### src/rtl/haraka_pkg.sv
`default_nettype none
// +----------------------------------------------------------------------+
// | haraka_pkg : shared types and sizes for the Haraka-S sponge padder     |
// | Rev 1.0                                                              |
// +----------------------------------------------------------------------+
package haraka_pkg;

  localparam int RATE_BITS_DEFAULT = 256;
  localparam int BLOCK_COUNT_W     = 16;

  typedef enum logic [1:0] {
    FILL = 2'd0,
    EMIT = 2'd1,
    PAD  = 2'd2,
    DONE = 2'd3
  } padder_state_e;

endpackage
`default_nettype wire

### src/rtl/haraka_s_padder.sv
`default_nettype none
// +----------------------------------------------------------------------+
// | haraka_s_padder : bit-serial pad10*1 padder producing rate blocks      |
// | Rev 1.0                                                              |
// +----------------------------------------------------------------------+
module haraka_s_padder
  import haraka_pkg::*;
#(
  parameter int RATE_BITS = RATE_BITS_DEFAULT
) (
  input  logic                     clk,
  input  logic                     reset,
  input  logic                     bit_in,
  input  logic                     bit_valid,
  input  logic                     bit_last,
  output logic                     bit_ready,
  output logic [RATE_BITS-1:0]     block_out,
  output logic                     block_valid,
  input  logic                     block_ready,
  output logic                     block_last,
  output logic                     squeeze_start,
  output logic [BLOCK_COUNT_W-1:0] block_count
);

  localparam int                IDX_W   = $clog2(RATE_BITS);
  localparam logic [IDX_W-1:0]  IDX_MAX = IDX_W'(RATE_BITS - 1);
  localparam logic [IDX_W-1:0]  IDX_K2  = IDX_W'(RATE_BITS - 2);
  localparam logic [IDX_W-1:0]  IDX_K3  = IDX_W'(RATE_BITS - 3);

  padder_state_e              r_state;
  padder_state_e              w_next;
  logic [RATE_BITS-1:0]       r_block;
  logic [IDX_W-1:0]           r_idx;
  logic [IDX_W-1:0]           w_idx_inc;
  logic                       r_pad_pending;
  logic                       r_start_pad;
  logic                       r_last;
  logic [BLOCK_COUNT_W-1:0]   r_count;
  logic                       w_accept;

  assign bit_ready     = (r_state == FILL) & ~reset;
  assign block_valid   = (r_state == EMIT);
  assign block_out     = r_block;
  assign block_last    = r_last & (r_state == EMIT);
  assign squeeze_start = (r_state == DONE);
  assign block_count   = r_count;

  assign w_accept  = bit_valid & bit_ready;
  assign w_idx_inc = r_idx + IDX_W'(1);

  always_ff @(posedge clk) begin
    if (reset) begin
      r_state <= FILL;
    end else begin
      r_state <= w_next;
    end
  end

  always_comb begin
    w_next = r_state;
    case (r_state)
      FILL: begin
        if (w_accept && (bit_last || (r_idx == IDX_MAX))) begin
          w_next = EMIT;
        end
      end
      EMIT: begin
        if (block_ready) begin
          if (r_last) begin
            w_next = DONE;
          end else if (r_pad_pending) begin
            w_next = PAD;
          end else begin
            w_next = FILL;
          end
        end
      end
      PAD:     w_next = EMIT;
      DONE:    w_next = FILL;
      default: w_next = FILL;
    endcase
  end

  always_ff @(posedge clk) begin
    if (reset) begin
      r_block       <= '0;
      r_idx         <= '0;
      r_pad_pending <= 1'b0;
      r_start_pad   <= 1'b0;
      r_last        <= 1'b0;
      r_count       <= '0;
    end else begin
      case (r_state)
        FILL: begin
          if (w_accept) begin
            r_block[r_idx] <= bit_in;
            if (bit_last) begin
              // Where the closing pad bits land depends on how much room is left in this block.
              if (r_idx <= IDX_K3) begin
                r_block[w_idx_inc]     <= 1'b1;
                r_block[RATE_BITS-1]   <= 1'b1;
                r_last                 <= 1'b1;
              end else if (r_idx == IDX_K2) begin
                r_block[RATE_BITS-1]   <= 1'b1;
                r_pad_pending          <= 1'b1;
              end else begin
                r_pad_pending          <= 1'b1;
                r_start_pad            <= 1'b1;
              end
            end else if (r_idx != IDX_MAX) begin
              r_idx <= w_idx_inc;
            end
          end
        end
        EMIT: begin
          if (block_ready) begin
            if (r_count != '1) begin
              r_count <= r_count + BLOCK_COUNT_W'(1);
            end
            if (!r_last && !r_pad_pending) begin
              r_block <= '0;
              r_idx   <= '0;
            end
          end
        end
        PAD: begin
          r_block              <= '0;
          r_block[RATE_BITS-1] <= 1'b1;
          r_block[0]           <= r_start_pad;
          r_last               <= 1'b1;
          r_pad_pending        <= 1'b0;
          r_start_pad          <= 1'b0;
        end
        DONE: begin
          r_block <= '0;
          r_idx   <= '0;
          r_count <= '0;
          r_last  <= 1'b0;
        end
        default: begin
          r_block <= '0;
          r_idx   <= '0;
        end
      endcase
    end
  end

endmodule
`default_nettype wire

### config.mk
export PLATFORM = asap7
export DESIGN_NAME = haraka_s_padder
export DESIGN_NICKNAME = d
export VERILOG_FILES = /design/src/rtl/haraka_pkg.sv /design/src/rtl/haraka_s_padder.sv
export SDC_FILE = /design/constraint.sdc
export NUM_CORES = 1
export LEC_CHECK = 0
export ABC_AREA = 1
export BUFFER_PORTS_ARGS = -buffer_cell BUFx3_ASAP7_75t_R
export CORE_MARGIN = 1
export CORE_UTILIZATION = 61
export CORNER = TC
export DETAILED_ROUTE_END_ITERATION = 10
export GPL_ROUTABILITY_DRIVEN = 1
export PLACE_DENSITY_LB_ADDON = 0.3
export SKIP_CTS_REPAIR_TIMING = 1
export SYNTH_ARGS = -nofsm -noshare
export SYNTH_HDL_FRONTEND = slang
export SYNTH_SLANG_ARGS = --single-unit
### constraint.sdc
# times in ps, capacitances in fF
create_clock -name clk -period 388 [get_ports clk]
set_clock_uncertainty 10 [all_clocks]
set_input_delay 77.6 -clock clk [delete_from_list [all_inputs] [get_ports clk]]
set_output_delay 77.6 -clock clk [all_outputs]
set_load 2 [all_outputs]
== Word-level counts from Yosys, hierarchy flattened ==
Index checks and enable logic that the tools add are counted.

* Bits in registers: 285
* Input bits: 6
* Output and inout bits: 276
* Word-level logic and storage cells: 96

* $add $sub $neg: 2
* Magnitude comparators: 5
* Equal/unequal tests: 18
* Mux-type cells: 40
* Bitwise gates (word level): 5
* Reduce and logical (&&, ||, !) cells: 19

{| class="wikitable"
|+ Operators by type and width
! kind !! count
|-
| 2-to-1 mux 256 bit || 4
|-
| case mux 256 bit (4 select lines) || 1
|-
| bitwise mux 256 bit || 1
|-
| 2-to-1 mux 255 bit || 1
|-
| OR 255 bit || 1
|-
| 2-to-1 mux 8 bit || 5
|-
| 2-to-1 mux 16 bit || 2
|-
| case mux 16 bit (2 select lines) || 1
|-
| case mux 8 bit (3 select lines) || 1
|-
| less-than comparator 8 x 9 -> 1 bit (second input constant) || 2
|-
| adder 16 x 1 -> 16 bit (second input constant) || 1
|-
| demux 1 bit (select 8 bit) || 2
|-
| == test 8 bit (second input constant) || 2
|-
| greater-or-equal comparator 8 x 1 -> 1 bit (second input constant) || 2
|-
| inequality test 16 bit (second input constant) || 1
|-
| 2-to-1 mux 1 bit || 14
|-
| inequality test 2 x 1 -> 1 bit (second input constant) || 6
|-
| inequality test 2 bit (second input constant) || 5
|-
| adder 8 x 1 -> 8 bit (second input constant) || 1
|-
| <= comparator 8 bit (second input constant) || 1
|-
| 2-to-1 mux 2 bit || 4
|-
| inequality test 8 bit (second input constant) || 1
|-
| case mux 2 bit (4 select lines) || 1
|-
| AND reduction 4 bit || 2
|-
| other kinds (16) || 27
|}

== Depth between registers and ports, before layout ==
Gate-level depths: netlist (run 1).

* Word-level depth: 10
* Gate-level depth with buffers: 12
* Mapped depth without buffers: 10

== Worst setup path after synthesis (run 1) ==
Ideal clock, no wire load.

* Path kind: reg-to-reg
* From: reg r_idx[6]
* To: reg r_block[69], in the netlist block_out[69]
* Library setup time: 21.5 ps
* Data arrival time: 314.4 ps
* Required time: 356.5 ps
* Path slack: 42.1 ps
* Stages on the path, launching flop included: 11
* Path buffers: 3
* Period minus slack after synthesis: 345.9 ps
* Cells stage by stage: DFFHQNx1 -> NOR2x2 -> AND2x2 -> BUFx6f -> AOI21x1 -> BUFx12f -> NAND2x2 -> BUFx6f -> NOR3x1 -> OAI21x1 -> AOI21x1

* Longest elaborated chain between the ends: 10
* Elaborated cells on any way between the ends: 18
* Classes of those cells: add/sub: 1; order compare: 5; mux: 9; bitwise: 1; reduce/logical: 2

{| class="wikitable"
|+ RTL lines
! what !! RTL line !! source
|-
| from (decl) || haraka_s_padder.sv:33 || <nowiki>logic [IDX_W-1:0] r_idx;</nowiki>
|-
| from (signal assigned) || haraka_s_padder.sv:111 || <nowiki>r_idx <= w_idx_inc;</nowiki>
|-
| adder 8 x 1 -> 8 bit, or another cell as far along || haraka_s_padder.sv:49 || <nowiki>assign w_idx_inc = r_idx + IDX_W'(1);</nowiki>
|-
| less-than comparator 8 x 9 -> 1 bit (implied by the code), or another cell as far along || haraka_s_padder.sv:100 || <nowiki>r_block[w_idx_inc] <= 1'b1;</nowiki>
|-
| logical AND 1 bit (implied by the code) or 2-to-1 mux 1 bit (tied branches) || haraka_s_padder.sv:100, haraka_s_padder.sv:96 ||
|-
| 2-to-1 mux 1 bit (implied by the code) or demux 1 bit (select 8 bit) (tied branches) || haraka_s_padder.sv:100, haraka_s_padder.sv:96 ||
|-
| demux 1 bit (select 8 bit) or bitwise mux 256 bit (tied branches) || haraka_s_padder.sv:100, haraka_s_padder.sv:96 ||
|-
| OR 255 bit (no line) || - ||
|-
| 2-to-1 mux 255 bit || haraka_s_padder.sv:99 || <nowiki>if (r_idx <= IDX_K3) begin</nowiki>
|-
| 2-to-1 mux 256 bit * || haraka_s_padder.sv:97 || <nowiki>if (bit_last) begin</nowiki>
|-
| 2-to-1 mux 256 bit * || haraka_s_padder.sv:95 || <nowiki>if (w_accept) begin</nowiki>
|-
| case mux 256 bit (4 select lines) * || haraka_s_padder.sv:93 || <nowiki>case (r_state)</nowiki>
|-
| to (signal, indexed assignment) || haraka_s_padder.sv:96 || <nowiki>r_block[r_idx] <= bit_in;</nowiki>
|-
| to (decl) || haraka_s_padder.sv:32 || <nowiki>logic [RATE_BITS-1:0] r_block;</nowiki>
|}

Every way passes the cells marked *; elsewhere a longest branch is shown, timed or not. The select of a mux whose other input is x is not followed.
A chain may end at the register's enable or synchronous reset.

== Final worst setup path (run 1) ==
* From: reg r_idx[1]
* To: reg r_block[244], in the netlist block_out[244]

Same word-level chain as after synthesis.

==> results of run 1 <==
-- flip-flops by register name (all words and copies together), names as in the netlist --
name	flops
block_count	16
block_out	256
r_idx	8
r_last	1
r_pad_pending	1
r_start_pad	1
r_state	2
-- through the flow --
step	utilization [%]	total power, W
after floorplan	-	0.00107
after global placement	65.7	0.00109
after detailed placement	65.7	0.00109
after CTS	67.0	0.00177
after global routing	67.2	0.00180
final	67.2	0.00178
-- cells by family (layout without fill, tap and decap cells) --
group | Yosys count | count (layout)
and+or+nand+nor | 1140 | 1140
AOI/OAI and AO/OA | 870 | 870
buffers and inverters | 565 | 747
DFF | 285 | 285
xor gates and xnor gates | 7 | 7
-- layout make-up --
cell class / count / area (µm²) / share of cell area (%)
tap: 172 / 5.02 / 1.37
clock inverter: 2 / 0.394 / 0.108
clock buffer: 30 / 7.03 / 1.92
sequential: 285 / 83.1 / 22.8
timing repair buffer: 408 / 39.5 / 10.8
inverter: 307 / 13.7 / 3.74
multi-input combinational: 2017 / 216 / 59.2
-- worst reg2reg max path, stage delays in order, from the launching register on --
cell and delay (ps):
DFFHQNx2 75, NOR2x2 29, NAND2x2 29, INVx4 21
NAND2x2 20, NAND3x2 31, BUFx6f 48, NOR3x1 71
OAI21x1 22, AOI21x1 12
-- routing by layer --
layer | vias up | share of wire [%]
M4 | 260 | 14
M5 | 4 | 2.3
M7 | - | 0
M1 | 9564 | -
M2 | 14600 | 33
M6 | 0 | 0.022
M3 | 2183 | 51
-- synthesized netlist by cell type, drive strengths merged (5+ instances only) --
cell	number	area share, %
NAND2	609	16
OAI21	349	12
INV	307	4.0
AOI21	286	9.9
DFFHQN	285	25
BUF	258	6.8
NOR3	254	12
AO21	226	5.9
NOR2	215	5.7
AND3	29	0.76
AND2	14	0.36
OA21	9	0.27
NAND3	7	0.45
XOR2	7	0.33
OR4	5	0.15
-- power groups by stage --
stage | sequential [W] | combinational, W | clock, W
3_5_place_dp | 0.000906 | 0.000186 | 0
3_3_place_gp | 0.000906 | 0.000187 | 0
6_report | 0.000876 | 0.000191 | 0.000712
4_1_cts | 0.000879 | 0.000187 | 0.000707
2_1_floorplan | 0.000906 | 0.000167 | 0
5_1_grt | 0.000875 | 0.000195 | 0.000730
-- worst min-delay path by stage --
stage | start | cells past startpoint | slack [ps] | end
2_1_floorplan | r_start_pad | 1 | 41 | r_start_pad
3_3_place_gp | r_start_pad | 1 | 43 | r_start_pad
3_5_place_dp | r_start_pad | 1 | 43 | r_start_pad
4_1_cts | reset | 2 | -5 | block_count[3]
5_1_grt | reset | 3 | 11 | block_count[3]
6_report | reset | 3 | 14 | block_count[3]
==> impl_metrics.py, run 1 <==
metrics = {
    "clock_network": {
        "path_clk_slew_ps": 18,
        "cts_sinks": 285,
        "cts_tree": "built",
        "htreeDepth": 1,
        "cts_buffer_depth": 3,
        "numCtsBuffers": 19,
        "insertion_delay_ps": 90,
        "cts.root.buffer_cell": "BUFx8",
    },
    "floorplanning": {
        "initial_core_util_pct": 61.8,
        "pin_count": 282,
        "die_w_um": 25.5,
        "core-area_um2": 543,
        "die_h_um": 25.5,
        "dieArea_um2": 648,
        "fp-row-count": 86,
    },
    "power_and_ir_drop": {
        "p_leak_nw": 362,
        "p_clk_share_pct": 40.0,
        "p_sw_share_pct": 27.8,
        "ir_worst_vdd_v": 0.00271,
        "cell_internal_pwr_w": 0.00128,
        "p_sw_w": 0.000495,
        "seq_power_share_pct": 49.3,
        "p_comb_share_pct": 10.7,
        "powerDensity_nw_per_um2": 4870,
    },
    "sta": {
        "slew_violations": 16,
        "worst-slew-pin-transition_ps": 329,
        "finalSetupTns_ps": 0,
        "hold_viol": 0,
        "fin_ws_ps": 5.53,
        "setup_viol_count_final": 0,
        "slew_headroom_pct": -2.66,
        "fmaxAchievable_mhz": 2610,
        "rsz0062_at_grt": "no",
        "holdWs_ps": 13.9,
        "period_needed_ps": 382,
        "post-route-period-util_pct": 98.6,
    },
    "drt": {
        "drc": 0,
        "dr_wl_m3_um": 4640,
        "drtIter0Drc": 329,
        "vias": 26600,
        "via_per_inst": 8.27,
        "wire_per_inst_um": 2.84,
        "drtPass1Iterations": 4,
        "ant_nets": 0,
        "wl_um": 9160,
        "wl_m4_um": 1280,
        "wl_m2_um": 3020,
    },
    "yosys": {
        "synthSimpleGateAreaFrac_pct": 35.8,
        "synthCells": 2867,
        "synth_compound_area_share_pct": 28.2,
        "ys.flop_type": "DFFHQNx1",
        "avgSynthCellArea_um2": 0.117,
        "syn-num-nets": 2873,
        "synth-warning-count": 1,
        "synthesis.area_um2": 336,
        "synth_cell_type_count": 28,
        "synth_comb_area_leader": "simple AND/OR/NAND/NOR gates",
        "ys_ff_latch": 285,
        "synthXorXnorAreaFrac_pct": 0.334,
        "ys_seq_area_share_pct": 24.8,
        "synthArstFlopShare_pct": 0,
        "synthAdderAreaFrac_pct": 0,
    },
    "status": {
        "violations": "max-slew violations",
        "status": "finished, violations left",
    },
    "placement": {
        "dp.final_hpwl_um": 6160,
        "pre_cts_ws_ps": 1.22,
        "gp_congestion": 0.596,
        "dp.cells": 3186,
        "dpl-instance-area_um2": 357,
        "io_buffer_count": 281,
    },
    "global_route": {
        "busiest_layer": "M2",
        "grt.m3_usage_pct": 35.3,
        "grtUsagem2_pct": 38.5,
        "use_m4_pct": 3.74,
        "grt_pass1_wl_um": 13500,
        "grt_max_degree": 97,
        "grt-ovfl-total": 0,
        "grt_pass1_vias": 23600,
        "track_usage_pct": 16.6,
    },
    "layout": {
        "postLayoutCellArea_um2": 365,
        "finalNonFillerCells": 3221,
        "final_cell_mix": "NAND2x1 (592), BUFx3 (355), OAI21x1 (349)",
        "diodes": 0,
        "drive_gt1_share_pct": 16.4,
        "nets": 3044,
        "nFillCells": 2874,
        "syn_to_final_growth_pct": 8.76,
        "final_common_cell": "NAND2x1",
    },
    "worst_hold_path": {
        "min_path_type": "input port to register",
    },
    "critical_path": {
        "cpMostUsedCell": "NAND2x2",
        "crit_family": "simple AND/OR/NAND/NOR gates",
        "end_kind": "register",
        "critPathLaunch": "r_idx[1]",
        "arrival_ps": 448,
        "cp_num_buf_inv": 2,
        "reg2reg_depth": 9,
        "regToRegEndpoint": "block_out[244]",
        "crit_path_end": "block_out[244]",
        "reg2reg_slack_ps": 6,
        "worst_setup_path_start_kind": "register",
        "cp.depth": 9,
        "slowest_stage": "DFFHQNx2",
        "slowest_delay_ps": 75,
        "worstPathCellList": "NOR2x2 > NAND2x2 > INVx4 > NAND2x2 > NAND3x2 > BUFx6f > NOR3x1 > OAI21x1 > AOI21x1",
        "regToRegStartpoint": "r_idx[1]",
        "cp_max_fo": 37,
        "crit_required_ps": 454,
        "criticalPathCategory": "register to register",
    },
    "job": {
        "drv_cap": 0,
    },
}
Note: power is estimated with default switching activity, not from simulation.
==> run 2: changes to the inputs <==
--- a/config.mk
+++ b/config.mk
@@ -8,7 +8,7 @@
 export ABC_AREA = 1
 export BUFFER_PORTS_ARGS = -buffer_cell BUFx3_ASAP7_75t_R
 export CORE_MARGIN = 1
-export CORE_UTILIZATION = 61
+export CORE_UTILIZATION = 37
 export CORNER = TC
 export DETAILED_ROUTE_END_ITERATION = 10
 export GPL_ROUTABILITY_DRIVEN = 1
==> run 2 against run 1 <==
Net effect:
- the flow finishes with violations (max-slew violations, negative setup slack)
- count of clock-buffer cells in the layout unchanged
- cell area increased by 2.5%
- routed wire length rose by 8.9%
- non-clock buffer count grew 30
- critical path depth fell by 1
- critical path type unchanged
- largest power group unchanged
==> impl_metrics.py, run 2 (synthesis gave the netlist of run 1 again) <==
metrics = {
    "power_and_ir_drop": {
        "ir_worst_vdd_v": 0.00269,
        "p_comb_share_pct": 10.5,
        "p_leak_nw": 376,
        "p_sw_w": 0.000520,
        "p_clk_share_pct": 43.2,
        "cell_internal_pwr_w": 0.00137,
        "seq_power_share_pct": 46.3,
        "powerDensity_nw_per_um2": 5050,
        "p_total_w": 0.00189,
        "p_sw_share_pct": 27.5,
    },
    "drt": {
        "wl_m2_um": 4030,
        "drtPass1Iterations": 4,
        "dr_wl_m3_um": 4750,
        "wire_per_inst_um": 2.97,
        "ant_nets": 0,
        "vias": 26000,
        "drtIter0Drc": 403,
        "wl_um": 9970,
        "drc": 0,
        "via_per_inst": 7.73,
        "wl_m4_um": 1010,
    },
    "critical_path": {
        "cp_max_fo": 55,
        "worstPathCellList": "BUFx3 > OR3x1 > NAND2x1 > NOR2x2 > INVx8 > BUFx24 > NAND2x1 > AOI21x1",
        "reg2reg_slack_ps": -0.4,
        "worst_setup_path_start_kind": "register",
        "end_kind": "register",
        "crit_required_ps": 448,
        "slowest_stage": "DFFHQNx1",
        "slowest_delay_ps": 66,
        "crit_family": "simple AND/OR/NAND/NOR gates",
        "cpMostUsedCell": "NAND2x1",
        "cp_num_buf_inv": 3,
        "criticalPathCategory": "register to register",
        "arrival_ps": 449,
    },
    "clock_network": {
        "path_clk_slew_ps": 15,
        "cts.root.buffer_cell": "BUFx8",
        "numCtsBuffers": 20,
        "cts_tree": "built",
        "insertion_delay_ps": 93,
        "cts_sinks": 285,
        "cts_buffer_depth": 3,
        "htreeDepth": 1,
    },
    "layout": {
        "nFillCells": 4692,
        "postLayoutCellArea_um2": 374,
        "fin_util_pct": 41.5,
        "diodes": 0,
        "final_common_cell": "NAND2x1",
        "largest_register_ffs": 256,
        "nets": 3075,
        "drive_gt1_share_pct": 17.3,
        "syn_to_final_growth_pct": 11.5,
        "final_cell_mix": "NAND2x1 (595), BUFx3 (377), OAI21x1 (349)",
    },
    "placement": {
        "io_buffer_count": 281,
        "dpl-instance-area_um2": 364,
        "gp_congestion": 0.565,
        "dp.final_hpwl_um": 6750,
    },
    "sta": {
        "rsz0062_at_grt": "yes",
        "period_needed_ps": 388,
        "fmaxAchievable_mhz": 2570,
        "slew_violations": 23,
        "fin_ws_ps": -0.371,
        "hold_viol": 0,
        "post-route-period-util_pct": 100,
        "slew_headroom_pct": -7.57,
        "worst-slew-pin-transition_ps": 344,
        "setup_viol_count_final": 1,
        "finalSetupTns_ps": -0.371,
    },
    "global_route": {
        "grt_pass1_vias": 22000,
        "grt-ovfl-total": 0,
        "grt_pass1_wl_um": 14200,
        "grt_max_degree": 83,
        "track_usage_pct": 11.3,
    },
    "status": {
        "violations": "max-slew violations, negative setup slack",
        "status": "finished, violations left",
    },
    "worst_hold_path": {
        "min_path_type": "input port to register",
    },
    "floorplanning": {
        "die_h_um": 32.1,
        "die_w_um": 32.1,
        "fp-row-count": 111,
        "dieArea_um2": 1030,
        "initial_core_util_pct": 37.2,
        "core-area_um2": 901,
        "pin_count": 282,
    },
    "job": {
        "drv_cap": 0,
    },
}
-- run 2: changes by cell type in the layout (fill, tap and decap cells not counted), sizes merged --
cell	delta
BUF	+30
INV	+3
-- run 2: per-layer routing --
| metal | vias up | part of all wire, % | GRT usage [%] |
|---|---|---|---|
| M1 | 9626 | - | - |
| M2 | 14700 | 40 | 27.7 |
| M3 | 1420 | 48 | 22.6 |
| M4 | 210 | 10 | 3.22 |
| M5 | 0 | 1.8 | 1.18 |
| M6 | 0 | 0 | 0 |
| M7 | - | 0 | 0 |
-- run 2: layout make-up --
| cell class | count | area (µm²) | share of cell area (%) |
|---|---|---|---|
| tap | 278 | 8.11 | 2.17 |
| inverter | 307 | 13.6 | 3.65 |
| clock inverter | 5 | 0.671 | 0.179 |
| multi-input combinational | 2017 | 216 | 57.8 |
| clock buffer | 30 | 8.27 | 2.21 |
| sequential | 285 | 83.1 | 22.2 |
| timing repair buffer | 438 | 44.0 | 11.8 |
-- run 2: worst register-to-register path, stage delays in order, from the launching register on --
cell      delay [ps]
DFFHQNx1          66
BUFx3             33
OR3x1             43
NAND2x1           26
NOR2x2            27
INVx8             29
BUFx24            45
NAND2x1           71
AOI21x1           15
-- run 2: worst paths after layout --
path | cells past startpoint | to | startpoint
max | 8 | block_out[84] | r_state[0]
min | 3 | block_out[244] | reset
max reg2reg | 8 | block_out[84] | r_state[0]
min reg2reg | 1 | r_start_pad | r_start_pad
-- run 2: stage by stage --
step	cells	worst slack (ps)	hold WS [ps]
finish	3360	-0.371	7.41
detailed placement	3315	20.8	43.2
global route	3360	-4.56	1.56
CTS	3350	10.4	-14.6
floorplan	2867	42.1	41.4
global placement	3315	18.7	42.9
-- run 2: power by group through the flow --
stage	Clock (W)	Sequential (W)	Combinational, W
finish	0.000817	0.000876	0.000198
global route	0.000850	0.000874	0.000204
detailed placement	0	0.000906	0.000195
CTS	0.000824	0.000877	0.000196
global placement	0	0.000906	0.000196
floorplan	0	0.000906	0.000167
==> run 3: changes to the inputs <==
--- a/config.mk
+++ b/config.mk
@@ -7,6 +7,7 @@
 export LEC_CHECK = 0
 export ABC_AREA = 1
 export BUFFER_PORTS_ARGS = -buffer_cell BUFx3_ASAP7_75t_R
+export CORE_ASPECT_RATIO = 0.5
 export CORE_MARGIN = 1
 export CORE_UTILIZATION = 37
 export CORNER = TC
==> run 3 against run 2 <==
Net effect:
- the run now ends clean
- utilization about the same
- combinational power increased by 3%
- sequential cell count unchanged
==> impl_metrics.py, run 3 (synthesis gave the netlist of run 1 again) <==
metrics = {
    "status": {
        "status": "finished clean",
    },
    "critical_path": {
        "crit_required_ps": 443,
        "reg2reg_slack_ps": 0.8,
        "reg2reg_depth": 10,
        "end_kind": "register",
        "arrival_ps": 443,
        "cp_max_fo": 37,
        "worst_setup_path_start_kind": "register",
        "criticalPathCategory": "register to register",
        "regToRegStartpoint": "r_idx[1]",
        "regToRegEndpoint": "block_out[142]",
    },
    "global_route": {
        "grt_pass1_vias": 23400,
        "grt-ovfl-total": 0,
        "grt_pass1_wl_um": 14100,
        "track_usage_pct": 11.0,
        "grt_max_degree": 86,
    },
    "placement": {
        "dp.final_hpwl_um": 6550,
        "io_buffer_count": 281,
        "gp_congestion": 0.568,
    },
    "layout": {
        "final_cell_mix": "NAND2x1 (594), BUFx3 (382), OAI21x1 (349)",
        "final_common_cell": "NAND2x1",
        "fin_util_pct": 41.5,
        "drive_gt1_share_pct": 17.1,
        "diodes": 0,
        "largest_register_ffs": 256,
        "nets": 3068,
        "syn_to_final_growth_pct": 10.7,
    },
    "drt": {
        "drtPass1Iterations": 5,
        "wl_m2_um": 3630,
        "wire_per_inst_um": 2.99,
        "drc": 0,
        "vias": 26100,
        "dr_wl_m3_um": 4970,
        "drtIter0Drc": 386,
        "ant_nets": 0,
        "wl_um": 9770,
        "via_per_inst": 7.97,
        "wl_m4_um": 837,
    },
    "floorplanning": {
        "core-area_um2": 896,
        "initial_core_util_pct": 37.5,
        "die_h_um": 23.3,
        "dieArea_um2": 1040,
        "die_w_um": 44.6,
        "fp-row-count": 78,
        "pin_count": 282,
    },
    "sta": {
        "hold_viol": 0,
        "finalSetupTns_ps": 0,
        "slew_violations": 0,
        "post-route-period-util_pct": 99.8,
        "holdWs_ps": 13.5,
        "slew_headroom_pct": 28.0,
        "setup_viol_count_final": 0,
        "rsz0062_at_grt": "yes",
        "fmaxAchievable_mhz": 2580,
        "period_needed_ps": 387,
        "worst-slew-pin-transition_ps": 230,
    },
    "job": {
        "drv_cap": 0,
    },
    "power_and_ir_drop": {
        "ir_worst_vdd_v": 0.00351,
        "p_leak_nw": 373,
        "powerDensity_nw_per_um2": 5260,
    },
    "clock_network": {
        "cts_sinks": 285,
        "cts.root.buffer_cell": "BUFx16f",
        "insertion_delay_ps": 77,
        "htreeDepth": 1,
        "cts_tree": "built",
        "cts_buffer_depth": 3,
        "path_clk_slew_ps": 16,
        "numCtsBuffers": 18,
    },
    "worst_hold_path": {
        "hold-path-endpoint": "block_count[3]",
        "min_from": "reset",
        "hold_depth": 2,
        "min_path_type": "input port to register",
    },
}
[run 3: how the worst max path moves through the flow]
stage / startpoint / to / slack (ps) / cells past startpoint
finish: r_idx[1] / block_out[142] / 0.8 / 10
CTS: r_idx[6] / block_out[12] / -4 / 10
floorplan: r_idx[6] / block_out[69] / 42 / 10
global placement: r_idx[6] / block_out[27] / 9 / 10
global route: r_idx[4] / block_out[12] / -8 / 10
detailed placement: r_idx[1] / block_out[12] / 3 / 10
[run 3: through the flow]
step	cell area, µm²	setup slack [ps]	total power (W)	cells
global placement	360	8.61	0.00111	3225
detailed placement	360	2.66	0.00111	3225
floorplan	336	42.1	0.00107	2867
global route	372	-7.57	0.00199	3268
CTS	369	-4.17	0.00195	3255
finish	372	0.760	0.00196	3268
[run 3: final cells by class]
class | count | area [µm²]
timing repair buffer | 433 | 43.0
tap | 196 | 5.72
clock inverter | 3 | 0.598
fill | 4524 | 524
clock buffer | 27 | 9.03
sequential | 285 | 83.1
multi-input combinational | 2017 | 216
inverter | 307 | 13.7
[run 3: metal layers]
| metal | part of all wire, % | GRT usage, % |
|---|---|---|
| M3 | 51 | 23.8 |
| M7 | 0 | 0 |
| M6 | 0 | 0 |
| M5 | 3.3 | 2.15 |
| M4 | 8.6 | 2.59 |
| M2 | 37 | 24.5 |
[run 3: critical path: stages, from the launching register on]
cell      delay [ps]
DFFHQNx2          74
NOR2x2            27
NAND2x2           24
BUFx3             27
OAI21x1           16
NAND2x1           19
NAND2x1           26
BUFx10            35
NOR3x1            36
OAI21x1           21
AOI21x1           12
[run 3: where the power goes]
group / total, W / internal (W) / switching (W)
sequential: 0.000875 / 0.000873 / 0.00000191
clock: 0.000876 / 0.000521 / 0.000355
combinational: 0.000204 / 0.0000433 / 0.000160
total: 0.00196 / 0.00144 / 0.000517
